The PDK used here is ASAP7 with modified .lib files: the timing, capacitance and power values were changed, while the .lef, .gds and wire RC files are unchanged. All results below are for the modified .lib, and differ from what the original PDK gives.

--- config.mk ---
export PLATFORM = asap7
export DESIGN_NAME = rst_sequencer
export DESIGN_NICKNAME = d
export VERILOG_FILES = /design/src/rtl/rst_sequencer.sv
export SDC_FILE = /design/constraint.sdc
export NUM_CORES = 1
export LEC_CHECK = 0
export ABC_CLOCK_PERIOD_IN_PS = 265
export BC_NLDM_LIB_FILES = /design/modified/asap7sc7p5t_AO_RVT_FF_nldm_211120.lib /design/modified/asap7sc7p5t_INVBUF_RVT_FF_nldm_220122.lib /design/modified/asap7sc7p5t_OA_RVT_FF_nldm_211120.lib /design/modified/asap7sc7p5t_SIMPLE_RVT_FF_nldm_211120.lib /design/modified/asap7sc7p5t_SEQ_RVT_FF_nldm_220123.lib
export BUFFER_PORTS_ARGS = -buffer_cell BUFx2_ASAP7_75t_R
export CORE_AREA = 1 1 10.9 11.1
export CORNER = BC
export DETAILED_ROUTE_END_ITERATION = 8
export DIE_AREA = 0 0 11.9 12.1
export PLACE_DENSITY = 0.66
export SLEW_MARGIN = 20
export SYNTH_ARGS = -nofsm -noshare
export SYNTH_HDL_FRONTEND = slang
export SYNTH_SLANG_ARGS = --single-unit
--- constraint.sdc ---
# times in ps, capacitances in fF
create_clock -name hclk -period 265 [get_ports hclk]
set_clock_uncertainty 20 [all_clocks]
set_input_delay 53 -clock hclk [delete_from_list [all_inputs] [get_ports hclk]]
set_output_delay 53 -clock hclk [all_outputs]
set_load 5 [all_outputs]
--- src/rtl/rst_sequencer.sv ---
// Reset sequencer: gathers PLL lock flags, a debounced pushbutton and a
// software request, then releases NUM_DOMAINS active-low resets in order
// after a hold period, with a fixed stagger between domains. Sticky cause
// flags record why the last reset sequence started.
module rst_sequencer #(
    parameter int NUM_LOCKS       = 2,
    parameter int NUM_DOMAINS     = 2,
    parameter int HOLD_CYCLES     = 16,
    parameter int STAGGER_CYCLES  = 4,
    parameter int DEBOUNCE_CYCLES = 1000
) (
    input  logic                   hclk,
    input  logic                   RESET,
    input  logic [NUM_LOCKS-1:0]   lock_i,
    input  logic                   btn_i,
    input  logic                   sw_req_i,
    input  logic                   cause_clr_i,
    output logic [NUM_DOMAINS-1:0] rst_n_o,
    output logic                   all_rel_o,
    output logic [3:0]             reset_cause_o
);

    // Debounce counter is wide enough for DEBOUNCE_CYCLES up to 2^20.
    localparam int DB_W = 21;
    localparam logic [DB_W-1:0]        DB_LAST    = DB_W'(DEBOUNCE_CYCLES - 1);
    localparam logic [15:0]            HOLD_LAST  = 16'(HOLD_CYCLES - 1);
    localparam logic [7:0]             STAG_LAST  = 8'(STAGGER_CYCLES - 1);
    localparam logic [NUM_DOMAINS-1:0] FIRST_DOM  = NUM_DOMAINS'(1);

    typedef enum logic [1:0] {
        ASSERT  = 2'd0,
        HOLD    = 2'd1,
        RELEASE = 2'd2,
        RUN     = 2'd3
    } state_t;

    logic [NUM_LOCKS-1:0]   lock_meta;
    logic [NUM_LOCKS-1:0]   lock_sync;
    logic                   btn_meta;
    logic                   btn_sync;
    logic                   btn_db;
    logic [DB_W-1:0]        db_cnt;
    logic                   db_diff;
    logic                   db_done;
    logic                   db_next;
    logic                   press;

    state_t                 state;
    state_t                 state_next;
    logic [15:0]            hold_cnt;
    logic [15:0]            hold_next;
    logic [7:0]             stag_cnt;
    logic [7:0]             stag_next;
    logic [NUM_DOMAINS-1:0] rst_next;
    logic [NUM_DOMAINS-1:0] raised;
    logic [3:0]             cause_next;
    logic [3:0]             cause_set;
    logic                   locks_ok;
    logic                   running;
    logic                   abort;

    // Two-flop synchronisers for the asynchronous lock flags and button.
    always_ff @(posedge hclk) begin
        if (RESET) begin
            lock_meta <= '0;
            lock_sync <= '0;
            btn_meta  <= 1'b0;
            btn_sync  <= 1'b0;
        end else begin
            lock_meta <= lock_i;
            lock_sync <= lock_meta;
            btn_meta  <= btn_i;
            btn_sync  <= btn_meta;
        end
    end

    // The counter tracks consecutive samples that disagree with the debounced
    // state; any agreeing sample restarts it, so only a steady level flips it.
    assign db_diff = (btn_sync != btn_db);
    assign db_done = db_diff && (db_cnt == DB_LAST);
    assign db_next = db_done ? btn_sync : btn_db;
    assign press   = db_done && btn_sync;

    // Debounce state and run-length counter.
    always_ff @(posedge hclk) begin
        if (RESET) begin
            btn_db <= 1'b0;
            db_cnt <= '0;
        end else if (!db_diff) begin
            db_cnt <= '0;
        end else if (db_done) begin
            btn_db <= btn_sync;
            db_cnt <= '0;
        end else begin
            db_cnt <= db_cnt + 1'b1;
        end
    end

    assign locks_ok = &lock_sync;
    assign running  = (state != ASSERT);
    assign abort    = !locks_ok || press || sw_req_i;
    // Next release pattern: one more domain raised, always in ascending order.
    assign raised   = (rst_n_o << 1) | FIRST_DOM;

    // Next-state, counter and reset-output decode for the sequencer FSM.
    always_comb begin
        state_next = state;
        hold_next  = 16'd0;
        stag_next  = 8'd0;
        rst_next   = rst_n_o;
        unique case (state)
            ASSERT: begin
                rst_next = '0;
                // Using the upcoming debounce value keeps a fresh press from
                // slipping through and lets a release start HOLD immediately.
                if (locks_ok && !db_next) begin
                    state_next = HOLD;
                end
            end
            HOLD: begin
                if (abort) begin
                    state_next = ASSERT;
                    rst_next   = '0;
                end else if (hold_cnt == HOLD_LAST) begin
                    rst_next   = FIRST_DOM;
                    state_next = (NUM_DOMAINS == 1) ? RUN : RELEASE;
                end else begin
                    hold_next = hold_cnt + 16'd1;
                end
            end
            RELEASE: begin
                if (abort) begin
                    state_next = ASSERT;
                    rst_next   = '0;
                end else if (stag_cnt == STAG_LAST) begin
                    rst_next = raised;
                    if (raised[NUM_DOMAINS-1]) begin
                        state_next = RUN;
                    end
                end else begin
                    stag_next = stag_cnt + 8'd1;
                end
            end
            RUN: begin
                if (abort) begin
                    state_next = ASSERT;
                    rst_next   = '0;
                end
            end
        endcase
    end

    // Cause flags: lock loss and button press only count once sequencing has
    // started; a software request is always recorded. Set beats clear.
    always_comb begin
        cause_set  = {sw_req_i, press && running, !locks_ok && running, 1'b0};
        cause_next = cause_set | (cause_clr_i ? 4'b0000 : reset_cause_o);
    end

    // State, counters and registered outputs.
    always_ff @(posedge hclk) begin
        if (RESET) begin
            state         <= ASSERT;
            hold_cnt      <= 16'd0;
            stag_cnt      <= 8'd0;
            rst_n_o       <= '0;
            all_rel_o     <= 1'b0;
            reset_cause_o <= 4'b0001;
        end else begin
            state         <= state_next;
            hold_cnt      <= hold_next;
            stag_cnt      <= stag_next;
            rst_n_o       <= rst_next;
            all_rel_o     <= &rst_next;
            reset_cause_o <= cause_next;
        end
    end

endmodule
--- asap7_excerpts/config.mk ---
# Some lines of asap7/config.mk
# The design's config.mk overrides what is set with ?=.
export DONT_USE_CELLS          = *x1p*_ASAP7* *xp*_ASAP7*
export DONT_USE_CELLS          += SDF* ICG*
export PLACE_DENSITY ?= 0.60
export MIN_ROUTING_LAYER       ?= M2
export MIN_CLK_ROUTING_LAYER   ?= M4
export MAX_ROUTING_LAYER       ?= M7
--- asap7_excerpts/tech.lef ---
# Some lines of asap7/lef/asap7_tech_1x_201209.lef
LAYER M1
  TYPE ROUTING ;
  DIRECTION VERTICAL ;
  PITCH 0.036 ;
  WIDTH 0.018 ;
END M1
LAYER M2
  TYPE ROUTING ;
  DIRECTION HORIZONTAL ;
  WIDTH 0.018 ;
  PITCH 0.045 0.036 ;
END M2
LAYER M3
  TYPE ROUTING ;
  DIRECTION VERTICAL ;
  PITCH 0.036 ;
  WIDTH 0.018 ;
END M3
LAYER M4
  TYPE ROUTING ;
  DIRECTION HORIZONTAL ;
  PITCH 0.048 ;
  WIDTH 0.024 ;
END M4
LAYER M5
  TYPE ROUTING ;
  DIRECTION VERTICAL ;
  PITCH 0.048 ;
  WIDTH 0.024 ;
END M5
LAYER M6
  TYPE ROUTING ;
  DIRECTION HORIZONTAL ;
  PITCH 0.064 ;
  WIDTH 0.032 ;
END M6
LAYER M7
  TYPE ROUTING ;
  DIRECTION VERTICAL ;
  PITCH 0.064 ;
  WIDTH 0.032 ;
  TYPE ROUTING ;
  DIRECTION VERTICAL ;
END M7
# Some lines of asap7/lef/asap7sc7p5t_28_R_1x_220121a.lef
SITE asap7sc7p5t
  CLASS CORE ;
  SIZE 0.054 BY 0.270 ;
END asap7sc7p5t
--- asap7_excerpts/setRC.tcl ---
# Some lines of asap7/setRC.tcl
# Resistance in kohm and capacitance in fF, per um of wire. Final timing uses extracted values instead.
set_layer_rc -layer M2 -resistance 4.62311E-02 -capacitance 1.84542E-01
set_layer_rc -layer M3 -resistance 3.63251E-02 -capacitance 1.53955E-01
set_layer_rc -layer M4 -resistance 2.03083E-02 -capacitance 1.89434E-01
set_layer_rc -layer M5 -resistance 1.93005E-02 -capacitance 1.71593E-01
set_layer_rc -layer M6 -resistance 1.18619E-02 -capacitance 1.76146E-01
set_layer_rc -layer M7 -resistance 1.25311E-02 -capacitance 1.47030E-01
set_wire_rc -signal -resistance 3.23151E-02 -capacitance 1.73323E-01
set_wire_rc -clock -resistance 5.13971E-02 -capacitance 1.44549E-01
--- asap7_excerpts/modified/cells.lib ---
/* Modified .lib (not the original ASAP7 values) */
/* An excerpt, not the whole library; the values are the modified ones that the flow read. Cells:
   for some kinds of gate, the type with the most instances after synthesis of run 1. It also covers
   part of the worst setup path after layout of run 1. Some of that path's arcs have their delay
   table, with only the index points near the path's slews and loads. Further tables are examples,
   with their first few index points only. All files have the units and conditions of the first.
   Everything else is left out. */
/* /design/modified/asap7sc7p5t_AO_RVT_FF_nldm_211120.lib (modified) */
library (asap7sc7p5t_AO_RVT_FF_nldm_211120) {
  delay_model : table_lookup;
  capacitive_load_unit (1,ff);
  leakage_power_unit : "1pW";
  time_unit : "1ps";
  voltage_unit : "1V";
  input_threshold_pct_fall : 50;
  input_threshold_pct_rise : 50;
  nom_voltage : 0.77;
  output_threshold_pct_fall : 50;
  output_threshold_pct_rise : 50;
  slew_lower_threshold_pct_fall : 10;
  slew_lower_threshold_pct_rise : 10;
  slew_upper_threshold_pct_fall : 90;
  slew_upper_threshold_pct_rise : 90;
  lu_table_template (delay_template_7x7_x1) {
    variable_1 : input_net_transition;
    variable_2 : total_output_net_capacitance;
  }
  cell (AO21x1_ASAP7_75t_R) {
    area : 0.08748;
    leakage_power () {
      value : 159.929;
    }
    pin (Y) {
      direction : output;
      function : "(A1 * A2) + (B)";
      timing () {
        related_pin : "A1";
        timing_sense : positive_unate;
        timing_type : combinational;
        cell_rise (delay_template_7x7_x1) {
          index_1 ("5, 10");
          index_2 ("0.72, 1.44");
          values ( \
            "7.87552, 9.32838", \
            "8.43629, 9.89152" \
          );
        }
      }
    }
    pin (A1) {
      direction : input;
      capacitance : 0.502206;
      rise_capacitance : 0.502206;
      fall_capacitance : 0.495394;
    }
    pin (A2) {
      direction : input;
      capacitance : 0.51368;
      rise_capacitance : 0.51368;
      fall_capacitance : 0.513541;
    }
    pin (B) {
      direction : input;
      capacitance : 0.513915;
      rise_capacitance : 0.507723;
      fall_capacitance : 0.513915;
    }
  }
}
/* /design/modified/asap7sc7p5t_INVBUF_RVT_FF_nldm_220122.lib (modified) */
library (asap7sc7p5t_INVBUF_RVT_FF_nldm_211120) {
  lu_table_template (delay_template_7x7_x1) {
    variable_1 : input_net_transition;
    variable_2 : total_output_net_capacitance;
  }
  cell (BUFx2_ASAP7_75t_R) {
    area : 0.0729;
    leakage_power () {
      value : 116.551;
    }
    pin (Y) {
      direction : output;
      function : "A";
      timing () {
        related_pin : "A";
        timing_sense : positive_unate;
        timing_type : combinational;
        cell_rise (delay_template_7x7_x1) {
          index_1 ("5, 10, 20");
          index_2 ("1.44, 2.88");
          values ( \
            "12.1913, 14.3885", \
            "13.6562, 15.8478", \
            "16.2523, 18.4302" \
          );
        }
      }
    }
    pin (A) {
      direction : input;
      capacitance : 0.507797;
      rise_capacitance : 0.507797;
      fall_capacitance : 0.507501;
    }
  }
  cell (INVx1_ASAP7_75t_R) {
    area : 0.04374;
    leakage_power () {
      value : 63.2754;
    }
    pin (Y) {
      direction : output;
      function : "!A";
      timing () {
        related_pin : "A";
        timing_sense : negative_unate;
        timing_type : combinational;
        cell_rise (delay_template_7x7_x1) {
          index_1 ("5, 10");
          index_2 ("0.72, 1.44, 2.88");
          values ( \
            "5.14806, 7.10554, 10.9386", \
            "6.61307, 8.77241, 12.5882" \
          );
        }
      }
    }
    pin (A) {
      direction : input;
      capacitance : 0.560647;
      rise_capacitance : 0.560616;
      fall_capacitance : 0.560647;
    }
  }
}
/* /design/modified/asap7sc7p5t_OA_RVT_FF_nldm_211120.lib (modified) */
library (asap7sc7p5t_OA_RVT_FF_nldm_211120) {
  lu_table_template (delay_template_7x7_x1) {
    variable_1 : input_net_transition;
    variable_2 : total_output_net_capacitance;
  }
  cell (OAI21x1_ASAP7_75t_R) {
    area : 0.11664;
    leakage_power () {
      value : 181.318;
    }
    pin (Y) {
      direction : output;
      function : "(!A1 * !A2) + (!B)";
      timing () {
        related_pin : "A1";
        timing_sense : negative_unate;
        timing_type : combinational;
        cell_rise (delay_template_7x7_x1) {
          index_1 ("5, 10, 20");
          index_2 ("0.72, 1.44");
          values ( \
            "4.87942, 6.10563", \
            "5.84289, 7.04986", \
            "7.45082, 8.94368" \
          );
        }
      }
    }
    pin (A1) {
      direction : input;
      capacitance : 1.2516;
      rise_capacitance : 1.2516;
      fall_capacitance : 1.23717;
    }
    pin (A2) {
      direction : input;
      capacitance : 1.08971;
      rise_capacitance : 1.08839;
      fall_capacitance : 1.08971;
    }
    pin (B) {
      direction : input;
      capacitance : 1.39268;
      rise_capacitance : 1.39205;
      fall_capacitance : 1.39268;
    }
  }
}
/* /design/modified/asap7sc7p5t_SIMPLE_RVT_FF_nldm_211120.lib (modified) */
library (asap7sc7p5t_SIMPLE_RVT_FF_nldm_250407) {
  lu_table_template (delay_template_7x7) {
    variable_1 : input_net_transition;
    variable_2 : total_output_net_capacitance;
  }
  power_lut_template (power_template_7x7) {
    variable_1 : input_transition_time;
    variable_2 : total_output_net_capacitance;
  }
  cell (AND2x4_ASAP7_75t_R) {
    area : 0.1458;
    pin (Y) {
      direction : output;
      function : "(A * B)";
      timing () {
        related_pin : "B";
        timing_sense : positive_unate;
        timing_type : combinational;
        cell_rise (delay_template_7x7) {
          index_1 ("5, 10");
          index_2 ("2.88, 5.76");
          values ( \
            "9.69395, 11.4162", \
            "10.6993, 12.4189" \
          );
        }
      }
    }
    pin (A) {
      direction : input;
      capacitance : 1.11701;
      rise_capacitance : 1.11701;
      fall_capacitance : 1.09462;
    }
    pin (B) {
      direction : input;
      capacitance : 1.07643;
      rise_capacitance : 1.07452;
      fall_capacitance : 1.07643;
    }
  }
  cell (AND3x1_ASAP7_75t_R) {
    area : 0.08748;
    cell_leakage_power : 68.9961;
    leakage_power () {
      value : 68.9961;
    }
    pin (Y) {
      direction : output;
      function : "(A * B * C)";
      internal_power () {
        related_pin : "C";
        rise_power (power_template_7x7) {
          index_1 ("5, 10");
          index_2 ("0.72, 1.44");
          values ( \
            "0.680795, 0.699283", \
            "0.66072, 0.679009" \
          );
        }
      }
    }
    pin (A) {
      direction : input;
      capacitance : 0.646789;
      rise_capacitance : 0.645898;
      fall_capacitance : 0.646789;
    }
    pin (B) {
      direction : input;
      capacitance : 0.606323;
      rise_capacitance : 0.606323;
      fall_capacitance : 0.595263;
    }
    pin (C) {
      direction : input;
      capacitance : 0.638963;
      rise_capacitance : 0.638963;
      fall_capacitance : 0.627143;
    }
  }
  cell (NAND2x1_ASAP7_75t_R) {
    area : 0.08748;
    cell_leakage_power : 160.65;
    leakage_power () {
      value : 160.65;
    }
    pin (Y) {
      direction : output;
      function : "(!A) + (!B)";
      timing () {
        related_pin : "A";
        timing_sense : negative_unate;
        timing_type : combinational;
        cell_rise (delay_template_7x7) {
          index_1 ("5, 10, 20");
          index_2 ("0.72, 1.44, 2.88");
          values ( \
            "4.80806, 6.04946, 8.46257", \
            "5.82427, 7.07308, 9.50262", \
            "7.62247, 9.10836, 11.6337" \
          );
        }
      }
      internal_power () {
        related_pin : "B";
        rise_power (power_template_7x7) {
          index_1 ("5, 10");
          index_2 ("0.72, 1.44, 2.88");
          values ( \
            "0.300431, 0.328468, 0.354121", \
            "0.274011, 0.298336, 0.326629" \
          );
        }
      }
    }
    pin (A) {
      direction : input;
      capacitance : 0.776866;
      rise_capacitance : 0.776866;
      fall_capacitance : 0.752623;
    }
    pin (B) {
      direction : input;
      capacitance : 0.777996;
      rise_capacitance : 0.776837;
      fall_capacitance : 0.777996;
    }
  }
  cell (NOR2x1_ASAP7_75t_R) {
    area : 0.08748;
    cell_leakage_power : 80.2776;
    leakage_power () {
      value : 80.2776;
    }
    pin (Y) {
      direction : output;
      function : "(!A * !B)";
      timing () {
        related_pin : "A";
        timing_sense : negative_unate;
        timing_type : combinational;
        cell_rise (delay_template_7x7) {
          index_1 ("5, 10");
          index_2 ("0.72, 1.44");
          values ( \
            "5.62883, 7.19599", \
            "6.63989, 8.25707" \
          );
        }
      }
    }
    pin (A) {
      direction : input;
      capacitance : 0.81708;
      rise_capacitance : 0.789563;
      fall_capacitance : 0.81708;
    }
    pin (B) {
      direction : input;
      capacitance : 0.828143;
      rise_capacitance : 0.828143;
      fall_capacitance : 0.826673;
    }
  }
  cell (OR3x1_ASAP7_75t_R) {
    area : 0.08748;
    cell_leakage_power : 131.78;
    leakage_power () {
      value : 131.78;
    }
    pin (Y) {
      direction : output;
      function : "(A) + (B) + (C)";
    }
    pin (A) {
      direction : input;
      capacitance : 0.47066;
      rise_capacitance : 0.47066;
      fall_capacitance : 0.469776;
    }
    pin (B) {
      direction : input;
      capacitance : 0.441495;
      rise_capacitance : 0.433051;
      fall_capacitance : 0.441495;
    }
    pin (C) {
      direction : input;
      capacitance : 0.465313;
      rise_capacitance : 0.455877;
      fall_capacitance : 0.465313;
    }
  }
  cell (OR5x1_ASAP7_75t_R) {
    area : 0.11664;
    pin (Y) {
      direction : output;
      function : "(A) + (B) + (C) + (D) + (E)";
      timing () {
        related_pin : "E";
        timing_sense : positive_unate;
        timing_type : combinational;
        cell_fall (delay_template_7x7) {
          index_1 ("10, 20");
          index_2 ("0.72, 1.44, 2.88, 5.76, 11.52");
          values ( \
            "22.3173, 24.5027, 28.0648, 33.926, 44.0914", \
            "23.3208, 25.5079, 29.0651, 34.9175, 45.0834" \
          );
        }
      }
    }
    pin (A) {
      direction : input;
      capacitance : 0.408485;
      rise_capacitance : 0.408485;
      fall_capacitance : 0.407114;
    }
    pin (B) {
      direction : input;
      capacitance : 0.376184;
      rise_capacitance : 0.36798;
      fall_capacitance : 0.376184;
    }
    pin (C) {
      direction : input;
      capacitance : 0.374741;
      rise_capacitance : 0.366139;
      fall_capacitance : 0.374741;
    }
    pin (D) {
      direction : input;
      capacitance : 0.375034;
      rise_capacitance : 0.365764;
      fall_capacitance : 0.375034;
    }
    pin (E) {
      direction : input;
      capacitance : 0.404387;
      rise_capacitance : 0.394527;
      fall_capacitance : 0.404387;
    }
  }
  cell (XOR2x2_ASAP7_75t_R) {
    area : 0.16038;
    cell_leakage_power : 335.944;
    leakage_power () {
      value : 335.944;
    }
    pin (Y) {
      direction : output;
      function : "(A * !B) + (!A * B)";
      timing () {
        related_pin : "B";
        timing_sense : non_unate;
        timing_type : combinational;
        cell_rise (delay_template_7x7) {
          index_1 ("10, 20");
          index_2 ("1.44, 2.88");
          values ( \
            "24.8843, 27.4574", \
            "27.7853, 30.3562" \
          );
        }
      }
    }
    pin (A) {
      direction : input;
      capacitance : 0.766786;
      rise_capacitance : 0.707414;
      fall_capacitance : 0.766786;
    }
    pin (B) {
      direction : input;
      capacitance : 0.83294;
      rise_capacitance : 0.83294;
      fall_capacitance : 0.827904;
    }
  }
}
/* /design/modified/asap7sc7p5t_SEQ_RVT_FF_nldm_220123.lib (modified) */
library (asap7sc7p5t_SEQ_RVT_FF_nldm_220123) {
  lu_table_template (delay_template_7x7) {
    variable_1 : input_net_transition;
    variable_2 : total_output_net_capacitance;
  }
  power_lut_template (passive_power_template_7x1) {
    variable_1 : input_transition_time;
  }
  cell (DFFHQNx1_ASAP7_75t_R) {
    area : 0.2916;
    leakage_power () {
      value : 322.494;
    }
    pin (QN) {
      direction : output;
      function : "IQN";
      timing () {
        related_pin : "CLK";
        timing_sense : non_unate;
        timing_type : rising_edge;
        cell_fall (delay_template_7x7) {
          index_1 ("20, 40");
          index_2 ("2.88, 5.76, 11.52");
          values ( \
            "28.399, 33.8934, 43.0652", \
            "30.8294, 36.3236, 45.489" \
          );
        }
      }
    }
    pin (CLK) {
      direction : input;
      capacitance : 0.52201;
      rise_capacitance : 0.517449;
      fall_capacitance : 0.52201;
      internal_power () {
        when : "(!D * !QN)";
        fall_power (passive_power_template_7x1) {
          index_1 ("5, 10");
          values ( \
            "1.26279, 1.2526" \
          );
        }
      }
    }
    pin (D) {
      direction : input;
      capacitance : 0.62135;
      rise_capacitance : 0.62135;
      fall_capacitance : 0.619256;
    }
    ff (IQN,IQNN) {
      clocked_on : "CLK";
      next_state : "!D";
    }
  }
}
(results with the modified .lib)
== After elaboration in Yosys (flattened, before gate mapping) ==
Index checks and enable logic that the tools add are counted.

* Register bits after elaboration: 61
* Latch bits: 0
* Bits in writable memories: 0
* Bits in read-only memories: 0
* Bits of input ports: 7
* Output and inout bits: 7
* Word-level logic and storage cells: 64
* Memories: 0

* Add/sub/neg operators: 3
* $mul: 0
* Div/mod/pow operators: 0
* Magnitude comparators: 0
* Equal/unequal tests: 12
* Shift-type cells: 0
* Muxes and demuxes: 16
* Bitwise logic cells: 4
* Reductions and logical operators: 17

{| class="wikitable"
|+ Operators with widths
! kind !! number
|-
| 2-to-1 mux 2 bit || 12
|-
| adder 21 x 1 -> 21 bit, second input constant || 1
|-
| equality test 21 x 10 -> 1 bit, second input constant || 1
|-
| adder 16 x 1 -> 16 bit, second input constant || 1
|-
| equality test 16 x 4 -> 1 bit, second input constant || 1
|-
| case mux 2 bit (4 select lines) || 2
|-
| != test 3 bit, second input constant || 3
|-
| adder 8 x 1 -> 8 bit, second input constant || 1
|-
| equality test 8 x 2 -> 1 bit, second input constant || 1
|-
| OR reduction 4 bit || 2
|-
| logical AND 1 bit || 5
|-
| AND reduction 5 bit || 1
|-
| equality test 2 bit, second input constant || 2
|-
| 2-to-1 mux 4 bit || 1
|-
| != test 2 bit, second input constant || 2
|-
| OR 4 bit || 1
|-
| AND reduction 2 bit || 2
|-
| NOT 1 bit || 3
|-
| OR reduction 3 bit || 1
|-
| equality test 2 x 1 -> 1 bit, second input constant || 1
|-
| zero test 1 bit || 2
|-
| zero test 2 bit || 1
|-
| logical OR 1 bit || 2
|-
| nonzero test 2 bit || 1
|-
| other kinds (2) || 2
|}

== Longest topological paths before layout ==
Gate-level depths: netlist of run 1.

* Depth after elaboration: 8
* Depth in mapped cells: 6
* Depth with buffers taken out: 6

== Worst setup path after synthesis of run 1 ==
Ideal clock, no wire load.

* Kind: reg2reg
* Start: register db_cnt[0]
* End: register db_cnt[20]
* Library setup time: 9.1 ps
* Arrival time: 169.8 ps
* Data required time: 235.9 ps
* Slack: 66.1 ps
* Stages on the path, launching flop included: 7
* Path buffers: 0
* Period minus slack after synthesis: 198.9 ps
* Cells stage by stage: DFFHQNx1 > OR5x1 > OR5x1 > OR5x1 > OR5x1 > XOR2x2 > AND2x4

* Word-level cells in the longest chain between the ends: 3
* Elaborated cells on any way between the ends: 4
* Classes of those cells: add/sub: 1; eq/ne: 1; reduce/logical: 2

{| class="wikitable"
|+ Ends and longest elaborated chain
! item !! line !! text
|-
| from (decl) || 42 || <nowiki>logic [DB_W-1:0] db_cnt;</nowiki>
|-
| from (signal assigned) || 95 || <nowiki>db_cnt <= db_cnt + 1'b1;</nowiki>
|-
| branches (longest 3 deep; another with adder 21 x 1 -> 21 bit) || n/a ||
|}

Several ways; the timed one is not identified.
A chain may end at the register's enable or synchronous reset.

== Final worst setup path of run 1 ==
Same ends and word-level chain as after synthesis.

== Cells and area after synthesis of run 1, for the excerpt's cell types ==
{| class="wikitable"
|+ Instances and area
! library cell !! number !! area (um^2)
|-
| DFFHQNx1 || 61 || 17.788
|-
| AND3x1 || 35 || 3.062
|-
| NAND2x1 || 34 || 2.974
|-
| OR3x1 || 16 || 1.400
|-
| INVx1 || 16 || 0.700
|-
| XOR2x2 || 10 || 1.604
|-
| NOR2x1 || 10 || 0.875
|-
| BUFx2 || 7 || 0.510
|-
| OAI21x1 || 6 || 0.700
|-
| OR5x1 || 6 || 0.700
|-
| AO21x1 || 5 || 0.437
|-
| AND2x4 || 1 || 0.146
|-
| types not in the excerpt (14) || 65 || 6.998
|-
| total || 272 || 37.893
|}

== Slew, load and delay along the final worst setup path of run 1 ==
With extracted wires. A load is pins plus wire; the timer also models wire resistance, so a delay can differ from the table's value at that load.

* Kind: reg2reg
* Clock arrival at the launching flip-flop: 40.2 ps

{| class="wikitable"
|+ Arc by arc
! library cell !! pins !! edges !! wire delay to the input (ps) !! input transition (ps) !! load (fF) !! arc delay (ps) !! arrival at the output (ps)
|-
| DFFHQNx1 || CLK to QN || rise to fall || 0.0 || 21.2 || 3.78 || 30.1 || 70.4
|-
| OR5x1 || D to Y || fall to fall || 0.3 || 18.7 || 3.60 || 30.0 || 100.7
|-
| OR5x1 || E to Y || fall to fall || 0.6 || 19.0 || 3.06 || 29.2 || 130.5
|-
| OR5x1 || E to Y || fall to fall || 0.2 || 16.7 || 3.17 || 29.1 || 159.8
|-
| OR5x1 || E to Y || fall to fall || 0.4 || 17.3 || 1.80 || 26.1 || 186.3
|-
| XOR2x2 || B to Y || fall to rise || 0.1 || 12.1 || 1.14 || 24.9 || 211.3
|-
| AND2x4 || B to Y || rise to rise || 0.1 || 7.8 || 0.83 || 9.0 || 220.4
|}

* Arrival time: 220.5 ps
* Data required time: 281.2 ps
* Slack: 60.8 ps

(results with the modified .lib)
==> results.txt, run 1 <==
Worst hold margin - 0.8842 ps
CTS Buf Count - 9
Sequential-to-total area share from yosys stat - 46.94%
Maxcap violations - 0
Count of cell types in the netlist - 26
Register bit total from synthesis - 61
Syn-to-layout area delta - 9.966%
Crit path arrival time - 220 ps
Core Box Area - 98.18 um2
Max transition margin - 72.26%
Fillcell total - 469
Die Wd - 11.90 um
Power, Total - 818.8 uW
Post-DP HPWL - 366.7 um
Gr ovfl total - 0
GRT Total Usage - 4.746%
Worst-path clk slew - 22 ps
Pwr dens - 19650 nW/um2
Share of post-route cells with drive strength above 1 - 26.87%
Post-Syn Area per Cell - 0.1393 um2
Worst path required time - 281 ps
Clock tree sinks - 61
Top cell type's share of synthesized area - 46.94%
Status - finished clean
Placer Congestion - 0.4875
Post-route setup TNS - 0 ps
Antenna diodes - 0
DRC violations left - 0
I/O pins - 14
Commonest non-fill, non-tap cell in the layout - DFFHQNx1
Final hold vios - 0
Worst slew pin tran - 88.76 ps
DR iter-0 viols - 44
Final WL - 517 um
VDD IR max - 5.258 mV
CP startpoint kind - flop
Ys flop type - DFFHQNx1
Final cycle utilization of the critical path - 77.07%
Starting density of the core - 38.59%
Fin crit period - 204.2 ps
Largest cells by area after synthesis - DFFHQNx1, AND3x1, NAND2x1
DIE AREA - 144.0 um2
CTS tree - done
Global-route wire length before repair - 908 um
Total Nets Final - 297
FP Rows - 37
F_max - 4896 MHz
Area leader, netlist - DFFHQNx1
Post-Syn Nets - 279
Via count - 2211
Largest net degree at the start of global routing - 22
Most frequent cells in the layout - DFFHQNx1, AND3x1, NAND2x1, BUFx2, AND2x2
CP max FO - 6
CTS Buffer Depth - 2
Critical path class - flop to flop
Worst-Skew Late Latency - 42 ps
DRT antenna net count - 0
Clock root cell - BUFx2
Synthesized cell area - 37.89 um2
Syn Inst Count - 272
Design Area, Final - 41.67 um2
CP Capture Type - flop
Die Ht - 12.10 um
H-tree levels - 3
Lkg Pwr - 44.89 nW
Avg WL per Cell - 1.405 um
Number of global-route vias before repair - 2191
Min-Delay Path Class - flop to flop
Synth async-reset ratio - 0%
Synth warn - 1
Slew Viols, Final - 0
Post-CTS sizing - 0
Area post-placement - 40.49 um2
Setup violators final - 0
Vias per cell - 6.008
DRT Pass-1 Iters - 3
RSZ-0062 raised after global routing - no
IO buf count - 13
-- where the power goes --
part / total (mW) / internal [mW] / leakage (nW) / switching (mW)
Sequential: 0.601 / 0.599 / 21.4 / 0.00166
Clock: 0.202 / 0.0744 / 1.13 / 0.127
Combinational: 0.0158 / 0.00876 / 22.3 / 0.00706
-- area by class of cell --
type	count	area (um2)	area share (%)
Sequential cell	61	17.79	42.69
Clock inverter	6	0.4520	1.085
Tap cell	74	2.158	5.178
Timing Repair Buffer	14	1.021	2.449
Inverter	16	0.6998	1.679
Multi-Input combinational cell	188	18.90	45.35
Clock buffer	9	0.6561	1.575
-- sequential cells by signal, summed over array words and instances (netlist names), 2 cells and up --
name	flops
db_cnt	21
hold_cnt	16
lock_meta	2
lock_sync	2
reset_cause_o	4
rst_n_o	2
stag_cnt	8
state	2
-- cell families after synthesis --
logic type	after synthesis	share of synthesized area (%)
DFF	61	46.94
and+or+nand+nor	154	37.98
xor gates and xnor gates	12	5.079
buffers and inverters	23	3.194
AOI/OAI and AO/OA	22	6.810
-- path summary, 6_finish.rpt --
| path | cells past startpoint | endpoint | slack (ps) | start |
|---|---|---|---|---|
| min | 1 | btn_sync | 0.9 | btn_meta |
| min reg2reg | 1 | btn_sync | 0.9 | btn_meta |
| max | 6 | db_cnt[20] | 61 | db_cnt[0] |
| max reg2reg | 6 | db_cnt[20] | 61 | db_cnt[0] |
-- synth_stat cells, drive strengths merged (3+ instances only) --
| library cell | number |
|---|---|
| BUF | 7 |
| NAND2 | 34 |
| OR4 | 6 |
| AND4 | 7 |
| AND3 | 35 |
| OR5 | 6 |
| NOR3 | 6 |
| DFFHQN | 61 |
| OR2 | 13 |
| OA21 | 3 |
| OR3 | 16 |
| XOR2 | 10 |
| AO21 | 5 |
| OAI21 | 6 |
| INV | 16 |
| AND2 | 19 |
| NOR2 | 10 |
-- layer usage --
| layer | global-route usage (%) | wire length [um] | up-vias |
|---|---|---|---|
| M4 | 1.139 | 15 | 17 |
| M1 | - | - | 968 |
| M5 | 2.189 | 14 | 0 |
| M2 | 10.91 | 245 | 1179 |
| M6 | 0 | 0 | 0 |
| M3 | 9.058 | 242 | 47 |
| M7 | 0 | 0 | - |
-- worst max-delay path: stages (launching register included) --
cell,delay (ps)
DFFHQNx1,30
OR5x1,30
OR5x1,29
OR5x1,29
OR5x1,26
XOR2x2,25
AND2x4,9
-- stage by stage --
stage / setup WS, ps / util [%] / instances
after floorplan: 66.06 / - / 272
after global placement: 61.42 / 41.24 / 352
after detailed placement: 59.32 / 41.24 / 352
after CTS: 60.72 / 42.37 / 367
after global routing: 56.47 / 42.44 / 368
final: 60.76 / 42.44 / 368
-- what timing repair did --
action	in CTS	in global routing
setup buffers	0	0
hold buffers	0	1
endpoints found under the hold margin	0	1
Note: power is estimated with default switching activity, not from simulation.
==> inputs of run 2 (changes only) <==
- ABC_CLOCK_PERIOD_IN_PS: 265 -> 180
- PLACE_DENSITY: 0.66 -> 0.68
- clock period: 265 -> 180 ps (I/O delays scaled with it)
(results with the modified .lib)
==> run 2 against run 1 <==
  * Flip-flop and latch count unchanged
  * Final area increased by 4.7%
  * Sequential share of layout area decreased by 1.9 points
  * Clock-buffer cell count increased by 1
  * Wire length increased by 7.2%
  * Total power increased by 50%
  * Critical path type unchanged
==> results.txt, run 2 (synthesized netlist as in run 1, its figures left out) <==
Status - finished clean
Die Ht - 12.10 um (unchanged)
Maxcap violations - 0 (unchanged)
Avg WL per Cell - 1.417 um (+0.85%)
Largest Register - db_cnt
F_max - 5793 MHz (+18%)
Sequential cell area - 17.79 um2 (unchanged)
DRC violations left - 0 (unchanged)
Global-route wire length before repair - 975 um (+7.4%)
Final Core Density - 44.43% (+2.0 points)
Worst-path cell chain - OR4x1 > OR5x1 > OR5x1 > OR5x1 > XOR2x2 > AND2x4
Crit path arrival time - 189 ps (-32 ps)
Number of global-route vias before repair - 2371 (+8.2%)
Max transition margin - 88.38% (+16 points)
Worst-path clk slew - 22 ps (about the same)
H-tree levels - 3 (unchanged)
Worst slew pin tran - 37.20 ps (-51.56 ps)
CP most frequent cell - OR5x1
Share of post-route cells with drive strength above 1 - 32.18% (+5.3 points)
Final cycle utilization of the critical path - 95.91% (+19 points)
CTS tree - done
Power, Total - 1.230 mW (+50%)
CP startpoint kind - flop
Critical-path cell with the highest stage delay - DFFHQNx1
Vias per cell - 6.028 (+0.33%)
VDD IR max - 9.227 mV (+75%)
Critical path class - flop to flop
Slew Viols, Final - 0 (unchanged)
Die Wd - 11.90 um (unchanged)
CTS Buf Count - 9 (unchanged)
Clock tree sinks - 61 (unchanged)
Worst path required time - 196 ps (-85 ps)
Number of buffers and inverters on the critical path - 0 (unchanged)
Final WL - 554 um (+7.2%)
DR iter-0 viols - 70 (+59%)
Starting density of the core - 38.59% (unchanged)
DRT antenna net count - 0 (unchanged)
Largest regs - db_cnt (21), hold_cnt (16), stag_cnt (8)
I/O pins - 14 (unchanged)
DRT Pass-1 Iters - 3 (unchanged)
Total Nets Final - 319 (+7.4%)
Gr ovfl total - 0 (unchanged)
Crit-path leading delay family - simple AND/OR/NAND/NOR gates
Core Box Area - 98.18 um2 (unchanged)
Worst hold margin - 1.137 ps (+0.2523 ps)
Min-Delay Path Class - flop to flop
CP max FO - 3 (-3)
CTS Buffer Depth - 2 (unchanged)
Slowest stage delay, CP - 28 ps (-3 ps)
Clock root cell - BUFx2
Post-CTS sizing - 0 (unchanged)
Most frequent cells in the layout - DFFHQNx1, AND3x1, BUFx2, NAND2x1, AND2x2
Worst-Skew Late Latency - 41 ps (about the same)
Fillcell total - 478 (+1.9%)
Multi-input gate area - 18.90 um2 (unchanged)
Pwr dens - 28200 nW/um2 (+44%)
Final hold vios - 0 (unchanged)
CP Capture Type - flop
Lkg Pwr - 47.74 nW (+6.3%)
Setup violators final - 0 (unchanged)
Via count - 2357 (+6.6%)
IO buf count - 13 (unchanged)
DIE AREA - 144.0 um2 (unchanged)
FP Rows - 37 (unchanged)
Post-DP HPWL - 388.9 um (+6.1%)
GRT Total Usage - 5.178% (+0.43 points)
Antenna diodes - 0 (unchanged)
Fin crit period - 172.6 ps (-31.60 ps)
Largest net degree at the start of global routing - 22 (unchanged)
Max reg flops - 21 (unchanged)
Syn-to-layout area delta - 15.12%
RSZ-0062 raised after global routing - no
Placer Congestion - 0.4837 (-0.78%)
Commonest non-fill, non-tap cell in the layout - DFFHQNx1
==> run 2: path summary, 6_finish.rpt <==
kind                startpoint            to  slack [ps]  cells after the start
hold reg to reg   lock_meta[0]  lock_sync[0]           1                      1
setup reg to reg     db_cnt[8]    db_cnt[20]           7                      6
setup / recovery     db_cnt[8]    db_cnt[20]           7                      6
hold / removal    lock_meta[0]  lock_sync[0]           1                      1
==> run 2: cell type report <==
type	instances	share of cell area, %
clock buffers	10	1.738
inverters	16	1.604
well taps	74	4.947
multi-input cells	188	43.32
flip-flops and latches	61	40.78
clock inverters	6	1.003
repair buffers	36	6.618
==> run 2: routing by layer <==
metal	up-vias	part of all wire [%]	global-route usage (%)	wire [um]
M1	1013	-	-	-
M2	1272	45	11.35	249
M3	59	48	10.05	264
M4	13	4.9	2.106	27
M5	0	2.3	1.904	13
M6	0	0	0	0
M7	-	0	0	0
==> run 2: repair_timing <==
item                                   CTS  global route
endpoints found under the hold margin    9             0
hold buffers                            13             0
setup buffers                            0             0
==> run 2: per-stage QoR <==
stage	worst slack (ps)	instances	cell area, um2	TNS [ps]
global route	5.364	391	43.62	0
CTS	8.259	391	43.62	0
global placement	8.400	362	41.48	0
floorplan	-4.812	272	37.89	-4.812
finish	7.364	391	43.62	0
detailed placement	7.524	362	41.48	0
==> run 2: power breakdown <==
group | switching, mW | leakage [nW] | internal, mW | total, mW
clock | 0.188 | 1.20 | 0.125 | 0.313
sequential | 0.00225 | 21.4 | 0.882 | 0.885
combinational | 0.0124 | 25.1 | 0.0203 | 0.0327
==> inputs of run 3 (changes only) <==
- ABC_CLOCK_PERIOD_IN_PS: 180 -> 140
- GPL_TIMING_DRIVEN: not set -> 0
- clock period: 180 -> 140 ps (I/O delays scaled with it)
(results with the modified .lib)
==> run 3 against run 2 <==
  * The run now ends with setup timing unresolved
  * Combinational power grew 61%
  * Register-to-register slack lost 38 ps
  * Worst hold slack gained 0.53 ps
  * Fmax grew 0.90%
  * Core utilization grew 5.1 points
  * Largest cell class unchanged
  * Highest routed layer unchanged
==> results.txt, run 3 (synthesized netlist as in run 1, its figures left out) <==
Most frequent cells in the layout - DFFHQNx1, BUFx3, BUFx2, AND3x1, NAND2x1
M4 wire length - 25 um (-7.4%)
Crit path arrival time - 187 ps (-2 ps)
Largest Register - db_cnt
CP startpoint kind - flop
Worst hold path cell count - 1 (unchanged)
CP Capture Type - flop
DRT Pass-1 Iters - 4 (+1)
CTS tree - done
M3 wire len - 303 um (+15%)
Area post-placement - 41.51 um2 (about the same)
Lkg Pwr - 57.72 nW (+21%)
Seq pwr share - 72.0% (about the same)
Worst-path clk slew - 20 ps (about the same)
Worst slew pin tran - 39.88 ps (+2.681 ps)
Die Wd - 11.90 um (unchanged)
Number of global-route vias before repair - 2523 (+6.4%)
Final Core Density - 49.57% (+5.1 points)
Reg2reg setup slack - -31 ps (-38 ps)
Share of post-route cells with drive strength above 1 - 43.02% (+11 points)
DRT antenna net count - 0 (unchanged)
CTS Buffer Depth - 2 (unchanged)
Final WL - 595 um (+7.4%)
Total Nets Final - 361 (+13%)
Gr ovfl total - 0 (unchanged)
Internal power - 1.340 mW (+30%)
Fin cells - 432 (+10%)
M2 WL - 253 um (+1.6%)
CTS Buf Count - 9 (unchanged)
Largest net degree at the start of global routing - 11 (-50%)
IO buf count - 13 (unchanged)
Placed cells - 359 (-0.83%)
Pwr dens - 32480 nW/um2 (+15%)
Core Box Area - 98.18 um2 (unchanged)
Setup violators final - 51 (+51)
Sw frac - 15.25% (-1.2 points)
Global-route wire length before repair - 1.027 mm (+5.3%)
Maxcap violations - 0 (unchanged)
GRT Total Usage - 5.402% (+0.22 points)
R2R cell count - 6 (unchanged)
Worst hold margin - 1.662 ps (+0.5256 ps)
Clock share of power - 24.7% (-0.7 points)
Status - finished, violations left
Clock root cell - BUFx2
Avg WL per Cell - 1.377 um (-2.8%)
FP Rows - 37 (unchanged)
Highest routed layer - M5
Max transition margin - 87.54% (-0.84 points)
Reg-to-Reg End - db_cnt[20]
Clock tree sinks - 61 (unchanged)
Design Area, Final - 48.67 um2 (+12%)
DIE AREA - 144.0 um2 (unchanged)
Failing checks - setup timing
RSZ-0062 raised after global routing - yes
Worst path required time - 156 ps (-40 ps)
Post-DP HPWL - 379.4 um (-2.4%)
Hold path startpoint - btn_meta
Starting density of the core - 38.59% (unchanged)
Max reg flops - 21 (unchanged)
H-tree levels - 3 (unchanged)
Final hold vios - 0 (unchanged)
Worst R2R Start - db_cnt[1]
Hold endpoint - btn_sync
CP max FO - 2 (-1)
Fin crit period - 171.1 ps (-1.537 ps)
F_max - 5845 MHz (+0.90%)
Post-route setup TNS - -780.3 ps (-780.3 ps)
Min-Delay Path Class - flop to flop
Slew Viols, Final - 0 (unchanged)
Comb power frac - 3.3% (+0.6 points)
Worst-Skew Late Latency - 41 ps (about the same)
Largest regs - db_cnt (21), hold_cnt (16), stag_cnt (8)
VDD IR max - 11.55 mV (+25%)
Critical path class - flop to flop
Final setup margin - -31.10 ps (-38.46 ps)
Syn-to-layout area delta - 28.44%
Antenna diodes - 0 (unchanged)
DR iter-0 viols - 36 (-49%)
Commonest non-fill, non-tap cell in the layout - DFFHQNx1
Net switching power - 241.1 uW (+19%)
Vias per cell - 5.875 (-2.5%)
Final cycle utilization of the critical path - 122.2% (+26 points)
Die Ht - 12.10 um (unchanged)
Placer Congestion - 0.5182 (+7.1%)
DRC violations left - 0 (unchanged)
Via count - 2538 (+7.7%)
Fillcell total - 454 (-5.0%)
I/O pins - 14 (unchanged)
## run 3: changes by cell type in the layout (fill, tap and decap cells not counted), sizes merged
cell  previous run  this run
BUF             46        89
INV             22        20
## run 3: routing by layer
layer | GRT usage [%] | up-vias
M7 | 0 | -
M6 | 0 | 0
M5 | 1.563 | 0
M4 | 2.163 | 18
M3 | 11.16 | 63
M2 | 11.41 | 1363
M1 | - | 1094
## run 3: power by group through the flow
stage	logic, mW	clock network [mW]	registers [mW]
6_report	0.0528	0.390	1.14
3_3_place_gp	0.0323	0	1.18
4_1_cts	0.0497	0.397	1.14
3_5_place_dp	0.0324	0	1.18
5_1_grt	0.0550	0.415	1.14
2_1_floorplan	0.0232	0	1.18
## run 3: worst max path at each step
stage | end | slack, ps | start
6_report | db_cnt[20] | -31 | db_cnt[1]
2_1_floorplan | db_cnt[20] | -45 | db_cnt[1]
3_3_place_gp | db_cnt[20] | -51 | db_cnt[1]
3_5_place_dp | db_cnt[20] | -52 | db_cnt[1]
5_1_grt | db_cnt[20] | -33 | db_cnt[3]
4_1_cts | db_cnt[20] | -30 | db_cnt[1]
## run 3: metrics by stage
stage | total power [mW] | worst slack, ps
6_report | 1.581 | -31.10
3_5_place_dp | 1.216 | -51.92
3_3_place_gp | 1.216 | -51.49
4_1_cts | 1.585 | -30.30
5_1_grt | 1.607 | -33.29
2_1_floorplan | 1.206 | -44.72
## run 3: layout make-up
| class | instances | area (um2) | area share (%) |
|---|---|---|---|
| sequential | 61 | 17.80 | 36.58 |
| timing repair buffer | 71 | 6.401 | 13.15 |
| multi-input combinational | 188 | 19.74 | 40.56 |
| clock buffer | 11 | 0.8602 | 1.768 |
| buffer | 7 | 0.7290 | 1.498 |
| inverter | 16 | 0.7290 | 1.498 |
| clock inverter | 4 | 0.2479 | 0.5093 |
| tap | 74 | 2.158 | 4.434 |
## run 3: critical path, cell delays in order, from the launching register on
cell and delay [ps]:
DFFHQNx1 24, OR5x1 24, OR5x1 21, OR5x1 21
OR5x1 21, XOR2x2 25, AND2x4 9
## run 3: what timing repair did
action	CTS	global route
gates resized for setup	23	13
setup buffers	28	11
hold buffers	17	0
setup endpoints to repair	49	58
pin swaps	22	9
cloned	3	0
endpoints found under the hold margin	10	0
